<file path="config.mk">
export PLATFORM = ihp-sg13g2
export DESIGN_NAME = decode_hazard_unit_flat
export DESIGN_NICKNAME = d
export VERILOG_FILES = /design/src/rtl/decode_hazard_unit_if.sv /design/src/rtl/decode_hazard_unit.sv /design/src/flat_wrapper.sv
export SDC_FILE = /design/constraint.sdc
export NUM_CORES = 1
export LEC_CHECK = 0
export ABC_CLOCK_PERIOD_IN_PS = 3020
export BUFFER_PORTS_ARGS = -buffer_cell sg13g2_buf_2
export CORE_AREA = 18 18 81 84
export DETAILED_ROUTE_END_ITERATION = 10
export DIE_AREA = 0 0 99 102
export PLACE_DENSITY = 0.65
export SYNTH_ARGS = -nofsm -noshare
export SYNTH_HDL_FRONTEND = slang
export SYNTH_SLANG_ARGS = --single-unit
</file>
<file path="constraint.sdc">
create_clock -name clk -period 3.02 [get_ports clk]
set_input_delay 0.302 -clock clk [delete_from_list [all_inputs] [get_ports clk]]
set_output_delay 0.302 -clock clk [all_outputs]
set_load 0.01 [all_outputs]
</file>
<file path="src/rtl/decode_hazard_unit_if.sv">
// ---------------------------------------------------------------------------
// decode_hazard_unit_if
//   Bundles the ID-stage inputs, the global freeze/redirect controls and the
//   stall/squash outputs of decode_hazard_unit.
//   master : pipeline side (drives the ID instruction fields, mem_stall and
//            ex_redirect; observes the controls)
//   slave  : decode_hazard_unit
//   Param CNT_W : width of stall_count
// ---------------------------------------------------------------------------
interface decode_hazard_unit_if #(
  parameter int CNT_W = 8
);
  logic             id_valid;
  logic [4:0]       id_opcode;
  logic [2:0]       id_rs;
  logic             id_rs_valid;
  logic [2:0]       id_rt;
  logic             id_rt_valid;
  logic [2:0]       id_write_sel;
  logic             id_reg_write;
  logic             id_mem_read;
  logic             mem_stall;
  logic             ex_redirect;
  logic             stall_decode;
  logic             flush_decode;
  logic             pc_hold;
  logic             trap_busy;
  logic [CNT_W-1:0] stall_count;

  modport master (
    output id_valid, id_opcode, id_rs, id_rs_valid, id_rt, id_rt_valid,
           id_write_sel, id_reg_write, id_mem_read, mem_stall, ex_redirect,
    input  stall_decode, flush_decode, pc_hold, trap_busy, stall_count
  );

  modport slave (
    input  id_valid, id_opcode, id_rs, id_rs_valid, id_rt, id_rt_valid,
           id_write_sel, id_reg_write, id_mem_read, mem_stall, ex_redirect,
    output stall_decode, flush_decode, pc_hold, trap_busy, stall_count
  );
endinterface

</file>
<file path="src/rtl/decode_hazard_unit.sv">
// ---------------------------------------------------------------------------
// decode_hazard_unit
//   Decode-side stall/squash control. A 3-deep scoreboard shadows the
//   destination registers of the instructions in EX/MEM/WB so RAW hazards can
//   be detected from ID-stage information alone. A small trap FSM squashes
//   IF/ID for SIIC/RTI and waits for the pipe to drain before issue resumes.
//   Ports:
//     clk  : clock
//     rst  : asynchronous active-low reset
//     bus  : decode_hazard_unit_if.slave (ID fields, mem_stall, ex_redirect,
//            stall_decode, flush_decode, pc_hold, trap_busy, stall_count)
//   Params:
//     FORWARDING : 1 = only load-use stalls; 0 = stall on any EX/MEM match
//     CNT_W      : width of the saturating stall counter
// ---------------------------------------------------------------------------
module decode_hazard_unit #(
  parameter int FORWARDING = 1,
  parameter int CNT_W      = 8
) (
  input logic                 clk,
  input logic                 rst,
  decode_hazard_unit_if.slave bus
);

  typedef struct packed {
    logic       valid;
    logic [2:0] rg;
    logic       load;
  } sb_t;

  typedef enum logic [1:0] {S_IDLE, S_SQUASH, S_DRAIN} state_t;

  sb_t        r_sb_ex, r_sb_mem, r_sb_wb;
  state_t     r_state;
  logic [CNT_W-1:0] r_cnt;

  logic w_match_ex, w_match_mem, w_hazard;
  logic w_stall, w_flush, w_issue, w_trap_op, w_sb_empty;

  function automatic logic f_match(input sb_t e, input logic [2:0] rs,
                                   input logic rsv, input logic [2:0] rt,
                                   input logic rtv);
    return e.valid & ((rsv & (rs == e.rg)) | (rtv & (rt == e.rg)));
  endfunction

  assign w_match_ex  = f_match(r_sb_ex,  bus.id_rs, bus.id_rs_valid,
                               bus.id_rt, bus.id_rt_valid);
  assign w_match_mem = f_match(r_sb_mem, bus.id_rs, bus.id_rs_valid,
                               bus.id_rt, bus.id_rt_valid);

  // WB is never checked: the regfile writes before it is read.
  if (FORWARDING != 0) begin : g_fwd
    assign w_hazard = w_match_ex & r_sb_ex.load;
  end else begin : g_nofwd
    assign w_hazard = w_match_ex | w_match_mem;
  end

  assign w_stall    = bus.id_valid & w_hazard & ~bus.ex_redirect & (r_state == S_IDLE);
  assign w_flush    = bus.ex_redirect | (r_state == S_SQUASH);
  // Nothing issues while the trap sequence drains the pipe.
  assign w_issue    = bus.id_valid & ~w_stall & ~w_flush & ~bus.mem_stall &
                      (r_state != S_DRAIN);
  assign w_trap_op  = (bus.id_opcode == 5'b00010) | (bus.id_opcode == 5'b00011);
  assign w_sb_empty = ~r_sb_ex.valid & ~r_sb_mem.valid & ~r_sb_wb.valid;

  always_ff @(posedge clk or negedge rst) begin
    if (!rst) begin
      r_sb_ex  <= '0;
      r_sb_mem <= '0;
      r_sb_wb  <= '0;
      r_state  <= S_IDLE;
      r_cnt    <= '0;
    end else if (!bus.mem_stall) begin
      r_sb_wb  <= r_sb_mem;
      r_sb_mem <= r_sb_ex;
      r_sb_ex  <= '{valid: w_issue & bus.id_reg_write,
                    rg:    bus.id_write_sel,
                    load:  bus.id_mem_read};
      if (w_stall && (r_cnt != '1)) r_cnt <= r_cnt + 1'b1;
      case (r_state)
        S_IDLE:   if (w_issue && w_trap_op) r_state <= S_SQUASH;
        S_SQUASH: r_state <= S_DRAIN;
        S_DRAIN:  if (w_sb_empty) r_state <= S_IDLE;
        default:  r_state <= S_IDLE;
      endcase
    end
  end

  assign bus.stall_decode = w_stall;
  assign bus.flush_decode = w_flush;
  assign bus.pc_hold      = w_stall | bus.mem_stall;
  assign bus.trap_busy    = (r_state != S_IDLE);
  assign bus.stall_count  = r_cnt;

endmodule
</file>
<file path="src/flat_wrapper.sv">
// flat-port wrapper written by rule: the top's interface ports become plain ports
module decode_hazard_unit_flat 
#(
  parameter int FORWARDING = 1,
  parameter int CNT_W      = 8
)
  (clk, rst, bus_id_valid, bus_id_opcode, bus_id_rs, bus_id_rs_valid, bus_id_rt, bus_id_rt_valid, bus_id_write_sel, bus_id_reg_write, bus_id_mem_read, bus_mem_stall, bus_ex_redirect, bus_stall_decode, bus_flush_decode, bus_pc_hold, bus_trap_busy, bus_stall_count);
  decode_hazard_unit_if #(.CNT_W(CNT_W)) bus_i ();
  input logic clk;
  input logic rst;
  input wire logic [$bits(bus_i.id_valid)-1:0] bus_id_valid;
  input wire logic [$bits(bus_i.id_opcode)-1:0] bus_id_opcode;
  input wire logic [$bits(bus_i.id_rs)-1:0] bus_id_rs;
  input wire logic [$bits(bus_i.id_rs_valid)-1:0] bus_id_rs_valid;
  input wire logic [$bits(bus_i.id_rt)-1:0] bus_id_rt;
  input wire logic [$bits(bus_i.id_rt_valid)-1:0] bus_id_rt_valid;
  input wire logic [$bits(bus_i.id_write_sel)-1:0] bus_id_write_sel;
  input wire logic [$bits(bus_i.id_reg_write)-1:0] bus_id_reg_write;
  input wire logic [$bits(bus_i.id_mem_read)-1:0] bus_id_mem_read;
  input wire logic [$bits(bus_i.mem_stall)-1:0] bus_mem_stall;
  input wire logic [$bits(bus_i.ex_redirect)-1:0] bus_ex_redirect;
  output wire logic [$bits(bus_i.stall_decode)-1:0] bus_stall_decode;
  output wire logic [$bits(bus_i.flush_decode)-1:0] bus_flush_decode;
  output wire logic [$bits(bus_i.pc_hold)-1:0] bus_pc_hold;
  output wire logic [$bits(bus_i.trap_busy)-1:0] bus_trap_busy;
  output wire logic [$bits(bus_i.stall_count)-1:0] bus_stall_count;
  assign bus_i.id_valid = bus_id_valid;
  assign bus_i.id_opcode = bus_id_opcode;
  assign bus_i.id_rs = bus_id_rs;
  assign bus_i.id_rs_valid = bus_id_rs_valid;
  assign bus_i.id_rt = bus_id_rt;
  assign bus_i.id_rt_valid = bus_id_rt_valid;
  assign bus_i.id_write_sel = bus_id_write_sel;
  assign bus_i.id_reg_write = bus_id_reg_write;
  assign bus_i.id_mem_read = bus_id_mem_read;
  assign bus_i.mem_stall = bus_mem_stall;
  assign bus_i.ex_redirect = bus_ex_redirect;
  assign bus_stall_decode = bus_i.stall_decode;
  assign bus_flush_decode = bus_i.flush_decode;
  assign bus_pc_hold = bus_i.pc_hold;
  assign bus_trap_busy = bus_i.trap_busy;
  assign bus_stall_count = bus_i.stall_count;
  decode_hazard_unit #(.FORWARDING(FORWARDING), .CNT_W(CNT_W)) u_core (.clk(clk), .rst(rst), .bus(bus_i));
endmodule
</file>
==> results.cfg, run 1 <==
[placed_design]
pre_cts_ws_ns = 1.50
gp_congestion = 0.509
io_buffer_count = 33

[synthesis]
synth_comb_area_leader = simple AND/OR/NAND/NOR gates
synthSimpleGateAreaFrac = 0.183
syn_nets = 99
netlist_area_um2 = 1520
yosysWarningCount = 1
synth_common_cells = dfrbpq_1, xnor2_1, nand4_1
yosys.area.top_type = dfrbpq_1
yosysMostFrequentCell = dfrbpq_1
synth_cell_types = 21
avgSynthCellArea_um2 = 19.9
ys.flop_type = dfrbpq_1
yosysTopAreaCellShare = 0.550
synth_compound_area_frac = 0.0419
seq_area_frac_synth = 0.550
ys_ff_latch = 17
syn_inst = 76
netlist_top_cells_area = dfrbpq_1, xnor2_1, mux2_1, nand4_1, nand2_1
synth_xor_area_frac = 0.125
synth.area.mux_share = 0.0850

[cells_and_area]
diodes = 0
syn_to_final_growth_pct = 24.8
fin_nets = 141
multi_input_area_um2 = 659
fill_cells = 240
seq_area_um2 = 833
drive_gt1_frac = 0.328

[job]
maxCapViolCount = 0

[sta]
finClkSkew_ns = 0.00496
min_period_ns = 1.47
rsz0062_at_grt = no
setup_ws_ns = 1.55
drv_slew = 0
timing_hold_violations_final = 0
worst_pin_slew_ns = 0.426
clock.fmax_ghz = 0.681
drv_fanout = 0
finalSetupTns_ns = 0
finalCritPeriodShare = 0.486
setup_viol = 0
maxSlewHeadroom = 0.830

[global_route]
grt_pass1_wl_mm = 4.92
grt_antenna_before_repair = 0
grt_usage = 0.0468
grt_max_degree = 9
grt_overflow_total = 0
grt_pass1_vias = 730

[detailed_routing]
drc = 0
postRouteAntennaNets = 0
firstDrtPassIters = 4
drt-wirelength-per-cell_um = 25.0
dr.first_iter.drc_count = 72
wirelength_mm = 2.98
viasPerCell = 5.69
vias = 677

[worst_setup_path]
required_ns = 2.72
slowest_stage = dfrbpq_1
critical_path.max_stage_delay_ns = 0.23
critical_path_buf_inv_count = 1
crit_chain = xnor2_1 > nand4_1 > and2_1 > nor2_1 > or2_1 > buf_2
worstPathArrival_ns = 1.17
critPathTopFamily = simple AND/OR/NAND/NOR gates
path_max_fanout = 4
crit_path_start_kind = flop
critPathKind = flop to output pin
worstSetupEndpointType = output pin

[cts]
postCtsSetupRepairBufs = 0
cts_resized = 0
htree_num_levels = 2
cts_buffers = 5
hold_buffers = 0
root_buffer = buf_2
clockBufferDepth = 2
cts_tree = built
clock-sinks = 17
clk_latency_ns = 0.19
cts.clk_slew.worst_paths_ns = 0.06

[hold_path]
hp-class = input pin to flop

[power]
ir_worst_vdd_v = 0.00161
p_per_area_nw_per_um2 = 235
power.leakage_nw = 141

[outcome]
status = finished clean

[floorplan]
die_h_um = 102
dieWidth_um = 99
die_area_um2 = 10100
coreArea_um2 = 4010
ios = 35
rows = 17
start_util = 0.378
nWellTaps = 0
==> tightest hold or removal path: stages <==
cell     delay (ns)
buf_2          0.06
nand4_1        0.04
o21ai_1        0.05
==> sequential cells by signal, indices dropped and copies added (netlist names) <==
register,count
u_core.r_sb_mem,1
u_core.bus.stall_count,8
u_core.r_sb_wb,1
u_core.r_sb_ex,5
u_core.r_state,2
==> final timing paths <==
path                                      startpoint                   endpoint  slack [ns]  depth (start not counted)
min                                 bus_id_reg_write          u_core.r_sb_ex[4]        0.28                          3
max reg2reg                        u_core.r_sb_ex[2]  u_core.bus.stall_count[3]        1.64                          5
min in group asynchronous                        rst          u_core.r_state[1]        0.32                          1
min reg2reg                u_core.bus.stall_count[3]  u_core.bus.stall_count[3]        0.31                          1
max in group asynchronous                        rst  u_core.bus.stall_count[4]        2.21                          3
max                                u_core.r_sb_ex[2]                bus_pc_hold        1.55                          6
==> area by class of cell <==
class,instances,area share
clock buffer,5,0.0240
clock inverter,3,0.00864
sequential,17,0.441
inverter,3,0.00864
timing repair buffer,36,0.170
multi-input combinational,55,0.348
==> stage by stage <==
stage	hold WS (ns)	power, mW	std cells	area, um^2	util
floorplan	0.288	0.341	76	1520	-
global placement	0.280	0.359	111	1830	0.456
detailed placement	0.296	0.361	111	1830	0.456
CTS	0.283	0.447	119	1890	0.471
global route	0.267	0.463	119	1890	0.471
finish	0.284	0.444	119	1890	0.471
==> cells in the final DEF, fill, tap and decap left out <==
cell type,count
o21ai_1,4
nor3_1,2
xnor2_1,12
a221oi_1,1
nor4_1,1
nand4_1,8
nor2_1,2
a21o_1,1
nand3_1,2
mux2_2,1
buf_1,3
and2_1,1
or2_1,1
buf_2,38
nand2_1,5
xor2_1,1
nor2b_1,2
and4_1,2
inv_1,6
nand2b_1,3
mux2_1,6
dfrbpq_1,17
==> routing by layer <==
metal   GRT usage  vias up  wire length, um
Metal1          -      368                -
Metal2      0.128      303             1640
Metal3     0.0654        6             1290
Metal4          0        0               50
Metal5          0        -                0
==> logic make-up (layout without fill, tap and decap cells) <==
logic type / Yosys count / after routing
and+or+nand+nor: 29 / 29
xor gates and xnor gates: 13 / 13
muxes: 7 / 7
DFF: 17 / 17
AOI/OAI and AO/OA: 6 / 6
buffers and inverters: 4 / 47
==> power by group <==
part           total, mW  switching (mW)  internal, mW
combinational     0.0367          0.0153        0.0214
clock             0.0887          0.0528        0.0358
sequential         0.319         0.00594         0.313
total              0.444          0.0740         0.370
No activity file was read; power rests on OpenSTA's default activity.
==> run 2, diff against run 1 <==
- ABC_CLOCK_PERIOD_IN_PS: 3020 -> 1300
- PLACE_DENSITY: 0.65 -> 0.68
- clock period: 3.02 -> 1.3 ns (I/O delays scaled with it)
==> run 2 against run 1 <==
Utilization increased by 1.2 points. Sequential cell count did not move. Worst hold slack got worse by 0.16 ns. Sequential share of layout area fell by 0.79 points. Cell count up 4.2%. Worst setup slack got worse by 1.5 ns. First-iteration DRC count is 68% lower. Die area did not move.
==> results.cfg, run 2 (synthesis gave the netlist of run 1 again) <==
[sta]
drv_fanout = 0
min_period_ns = 1.23
rsz0062_at_grt = yes
clock.fmax_ghz = 0.815
setup_viol = 0
finalCritPeriodShare = 0.944
maxSlewHeadroom = 0.914
timing_hold_violations_final = 0
worst_pin_slew_ns = 0.216
finClkSkew_ns = 0.00228
drv_slew = 0

[global_route]
grt_antenna_before_repair = 0
grt_pass1_vias = 691
grt_overflow_total = 0
grt_usage = 0.0447
grt_pass1_wl_mm = 4.72
grt_max_degree = 9

[worst_setup_path]
critPathTopFamily = simple AND/OR/NAND/NOR gates
crit_chain = nor2_1 > nand4_1 > nor2_2 > or2_1 > buf_2
worstPathArrival_ns = 1.10
r2r_slack_ns = 0.10
worstSetupEndpointType = output pin
critical_path_buf_inv_count = 1
critical_path.max_stage_delay_ns = 0.23
required_ns = 1.17
crit_path_start_kind = flop
critPathKind = flop to output pin
slowest_stage = dfrbpq_1
path_max_fanout = 5

[cells_and_area]
fin_nets = 146
fin_area_um2 = 1940
syn_to_final_growth_pct = 27.9
final_common_cell = buf_2
fin_util = 0.483
drive_gt1_frac = 0.355
layout_common_cells = buf_2, dfrbpq_1, xnor2_1, nand4_1, buf_1
finalNonFillerCells = 124
largest_reg_flops = 8
diodes = 0

[placed_design]
dp_hpwl_mm = 2.46
gp_congestion = 0.459
dp.cells = 114
dpl_cell_area_um2 = 1850
io_buffer_count = 33

[detailed_routing]
drt-wirelength-per-cell_um = 24.4
wirelength_mm = 3.03
drc = 0
dr.first_iter.drc_count = 23
firstDrtPassIters = 4
postRouteAntennaNets = 0
vias = 674
viasPerCell = 5.44

[hold_path]
hp-class = input pin to asynchronous set/reset pin

[power]
internal_power_uw = 864
p_per_area_nw_per_um2 = 534
power.leakage_nw = 138
p_sw_uw = 170
switching_share = 0.165
comb_power_share = 0.085
ir_worst_vdd_v = 0.00225
seq_power_share = 0.719
clock_power_share = 0.196

[job]
maxCapViolCount = 0

[floorplan]
coreArea_um2 = 4010
start_util = 0.378
dieWidth_um = 99
die_h_um = 102
ios = 35
nWellTaps = 0
die_area_um2 = 10100
rows = 17

[cts]
cts_buffers = 5
cts.clk_slew.worst_paths_ns = 0.05
clock-sinks = 17
root_buffer = buf_2
htree_num_levels = 2
clk_latency_ns = 0.19
clockBufferDepth = 2
cts_tree = built

[outcome]
status = finished clean
-- run 2: cell count changes in the layout (fill, tap and decap cells not counted) --
| cell | previous run | this run |
|---|---|---|
| dfrbpq_2 | 0 | 3 |
| dfrbpq_1 | 17 | 14 |
| nor2_1 | 2 | 1 |
| buf_2 | 38 | 39 |
| nor2_2 | 0 | 1 |
| buf_1 | 3 | 7 |
-- run 2: layer usage --
layer / routed length (um) / global-route usage / up-vias
Metal1: - / - / 378
Metal2: 1870 / 0.126 / 294
Metal3: 1160 / 0.0595 / 2
Metal4: 4 / 0 / 0
Metal5: 0 / 0 / -
-- run 2: power groups by stage --
stage / registers [mW] / clock network, mW / logic (mW)
final: 0.744 / 0.203 / 0.0875
after global routing: 0.744 / 0.235 / 0.0965
after CTS: 0.740 / 0.210 / 0.0875
after detailed placement: 0.752 / 0 / 0.0867
after global placement: 0.751 / 0 / 0.0837
after floorplan: 0.749 / 0 / 0.0438
-- run 2: worst register-to-register path: cells and delay by family, from the launching register on --
family,cells,stage delay [ns]
compound gates,1,0.25
xor+xnor,2,0.21
buf+inv,1,0.14
flops,1,0.21
simple gates,2,0.28
-- run 2: worst paths after layout --
| kind | endpoint | startpoint | cells past startpoint |
|---|---|---|---|
| setup / recovery | bus_pc_hold | u_core.r_state[0] | 5 |
| hold / removal | u_core.r_state[1] | rst | 1 |
| setup reg to reg | u_core.bus.stall_count[2] | u_core.r_sb_ex[2] | 6 |
| hold reg to reg | u_core.bus.stall_count[3] | u_core.bus.stall_count[3] | 1 |
| max in group asynchronous | u_core.bus.stall_count[2] | rst | 2 |
| min in group clk | u_core.r_state[0] | bus_mem_stall | 3 |
-- run 2: layout make-up --
| cell class | instances | area [um^2] |
|---|---|---|
| Sequential cell | 17 | 838 |
| Inverter | 3 | 16.3 |
| Fill cell | 244 | 2070 |
| Multi-Input combinational cell | 55 | 662 |
| Clock inverter | 3 | 16.3 |
| Timing Repair Buffer | 41 | 359 |
| Clock buffer | 5 | 45.4 |
-- run 2: timing repair --
action	in CTS	in global routing
setup buffers	0	2
gates resized for setup	1	4
endpoints found under the setup margin	1	8
pin swaps	1	6
hold buffers	0	0
-- run 2: stage by stage --
stage               setup WS (ns)  power (mW)  setup TNS [ns]  hold WS [ns]
finish                     0.0729        1.03               0         0.120
global placement           0.0656       0.834               0         0.281
global route              -0.0599        1.08          -0.192         0.103
floorplan                   0.137       0.793               0         0.227
CTS                       0.00693        1.04               0         0.112
detailed placement         0.0244       0.839               0         0.286
==> run 3, diff against run 2 <==
- ABC_CLOCK_PERIOD_IN_PS: 1300 -> 1400
- PLACE_DENSITY: 0.68 -> 0.65
- clock period: 1.3 -> 1.4 ns (I/O delays scaled with it)
==> run 3 against run 2 <==
Sequential share of layout area up 0.33 points. Non-clock buffer count down 3. Sequential cell count is the same. Via count shrank 0.30%. Cell count down 2.4%. Die area stayed put. Global-route usage increased by 0.19 points. Largest power group unchanged. Cell area fell by 1.4%. Register-to-register slack better by 0.07 ns. Worst setup slack improved by 0.093 ns. Combinational power decreased by 7.8%.
==> results.cfg, run 3 (synthesis gave the netlist of run 1 again) <==
[global_route]
grt_overflow_total = 0
grt_usage = 0.0466
grt_pass1_vias = 764
grt_pass1_wl_mm = 4.89
grt_antenna_before_repair = 0
grt_max_degree = 8

[floorplan]
rows = 17
ios = 35
start_util = 0.378
die_area_um2 = 10100
dieWidth_um = 99
nWellTaps = 0
coreArea_um2 = 4010
die_h_um = 102

[sta]
timing_hold_violations_final = 0
min_period_ns = 1.23
finalCritPeriodShare = 0.882
maxSlewHeadroom = 0.927
drv_fanout = 0
rsz0062_at_grt = no
finClkSkew_ns = 0.00510
setup_viol = 0
setup_ws_ns = 0.166
finalSetupTns_ns = 0
worst_pin_slew_ns = 0.184
clock.fmax_ghz = 0.810
drv_slew = 0

[worst_setup_path]
required_ns = 1.47
worstSetupEndpointType = flop
crit_chain = xnor2_1 > nand4_1 > buf_1 > a221oi_1 > buf_2 > nand4_1 > xnor2_1
r2r-start = u_core.r_sb_ex[2]
crit_path_start_kind = flop
critPathKind = flop to flop
path_max_fanout = 6
critPathLaunch = u_core.r_sb_ex[2]
critical_path.max_stage_delay_ns = 0.22
slowest_stage = dfrbpq_1
worstPathArrival_ns = 1.31

[detailed_routing]
drc = 0
firstDrtPassIters = 4
viasPerCell = 5.55
vias = 672
dr.first_iter.drc_count = 32
wirelength_mm = 2.98
drt-wirelength-per-cell_um = 24.6
postRouteAntennaNets = 0

[cts]
clockBufferDepth = 2
cts_buffers = 5
clock-sinks = 17
cts.clk_slew.worst_paths_ns = 0.06
root_buffer = buf_2
cts_tree = built
hold_buffers = 0
htree_num_levels = 2
clk_latency_ns = 0.19

[placed_design]
gp_congestion = 0.508
dpl_cell_area_um2 = 1840
io_buffer_count = 33
dp.cells = 112
pre_cts_ws_ns = 0.165
dp_hpwl_mm = 2.43

[cells_and_area]
finalNonFillerCells = 121
diodes = 0
layout_common_cells = buf_2, dfrbpq_1, xnor2_1, nand4_1
final_common_cell = buf_2
fin_nets = 143
syn_to_final_growth_pct = 26.1
fin_area_um2 = 1910
fill_cells = 232
largest_reg_flops = 8
drive_gt1_frac = 0.339

[power]
p_per_area_nw_per_um2 = 501
power.leakage_nw = 142
ir_worst_vdd_v = 0.00258
power_uw = 957

[hold_path]
hp-class = input pin to flop
worstHoldStart = bus_id_reg_write

[outcome]
status = finished clean

[job]
maxCapViolCount = 0
## run 3: repair_timing
action,4_1_cts,5_1_grt
gates resized for setup,0,2
setup endpoints to repair,0,1
endpoints found under the hold margin,0,0
setup buffers,0,1
## run 3: through the flow
stage               utilization  hold slack [ns]
finish                    0.476            0.131
floorplan                     -            0.237
global route              0.476            0.116
global placement          0.458            0.280
detailed placement        0.458            0.284
CTS                       0.473            0.117
## run 3: path summary, 6_finish.rpt
check / cells past startpoint / slack [ns] / endpoint
setup / recovery: 7 / 0.17 / u_core.bus.stall_count[3]
hold reg to reg: 1 / 0.30 / u_core.bus.stall_count[3]
max in group asynchronous: 2 / 0.97 / u_core.bus.stall_count[5]
min in group asynchronous: 1 / 0.17 / u_core.r_state[1]
setup reg to reg: 7 / 0.17 / u_core.bus.stall_count[3]
hold / removal: 3 / 0.13 / u_core.r_sb_ex[4]
## run 3: layout make-up
cell class                 instances  area [um^2]  share of cell area
multi-input combinational         55          662               0.347
clock inverter                     3         16.3             0.00855
inverter                           3         16.3             0.00855
sequential                        17          833               0.436
timing repair buffer              38          337               0.177
clock buffer                       5         45.4              0.0237
## run 3: power by group
part	internal, mW	switching, mW	total (mW)
Sequential	0.675	0.0123	0.688
Clock	0.0773	0.111	0.188
Combinational	0.0466	0.0340	0.0807
Total	0.799	0.157	0.957
## run 3: routing by layer
layer / wire (um) / up-vias / global-route usage
Metal1: - / 372 / -
Metal2: 1720 / 298 / 0.118
Metal3: 1260 / 2 / 0.0725
Metal4: 6 / 0 / 0
Metal5: 0 / - / 0
## run 3: critical path: cells and delay by family, from the launching register on
kind / cells / cell delay (ns)
AND/OR/NAND/NOR: 2 / 0.30
buffers and inverters: 2 / 0.25
flip-flops: 1 / 0.22
XOR/XNOR: 2 / 0.22
AO/OA/AOI/OAI: 1 / 0.14
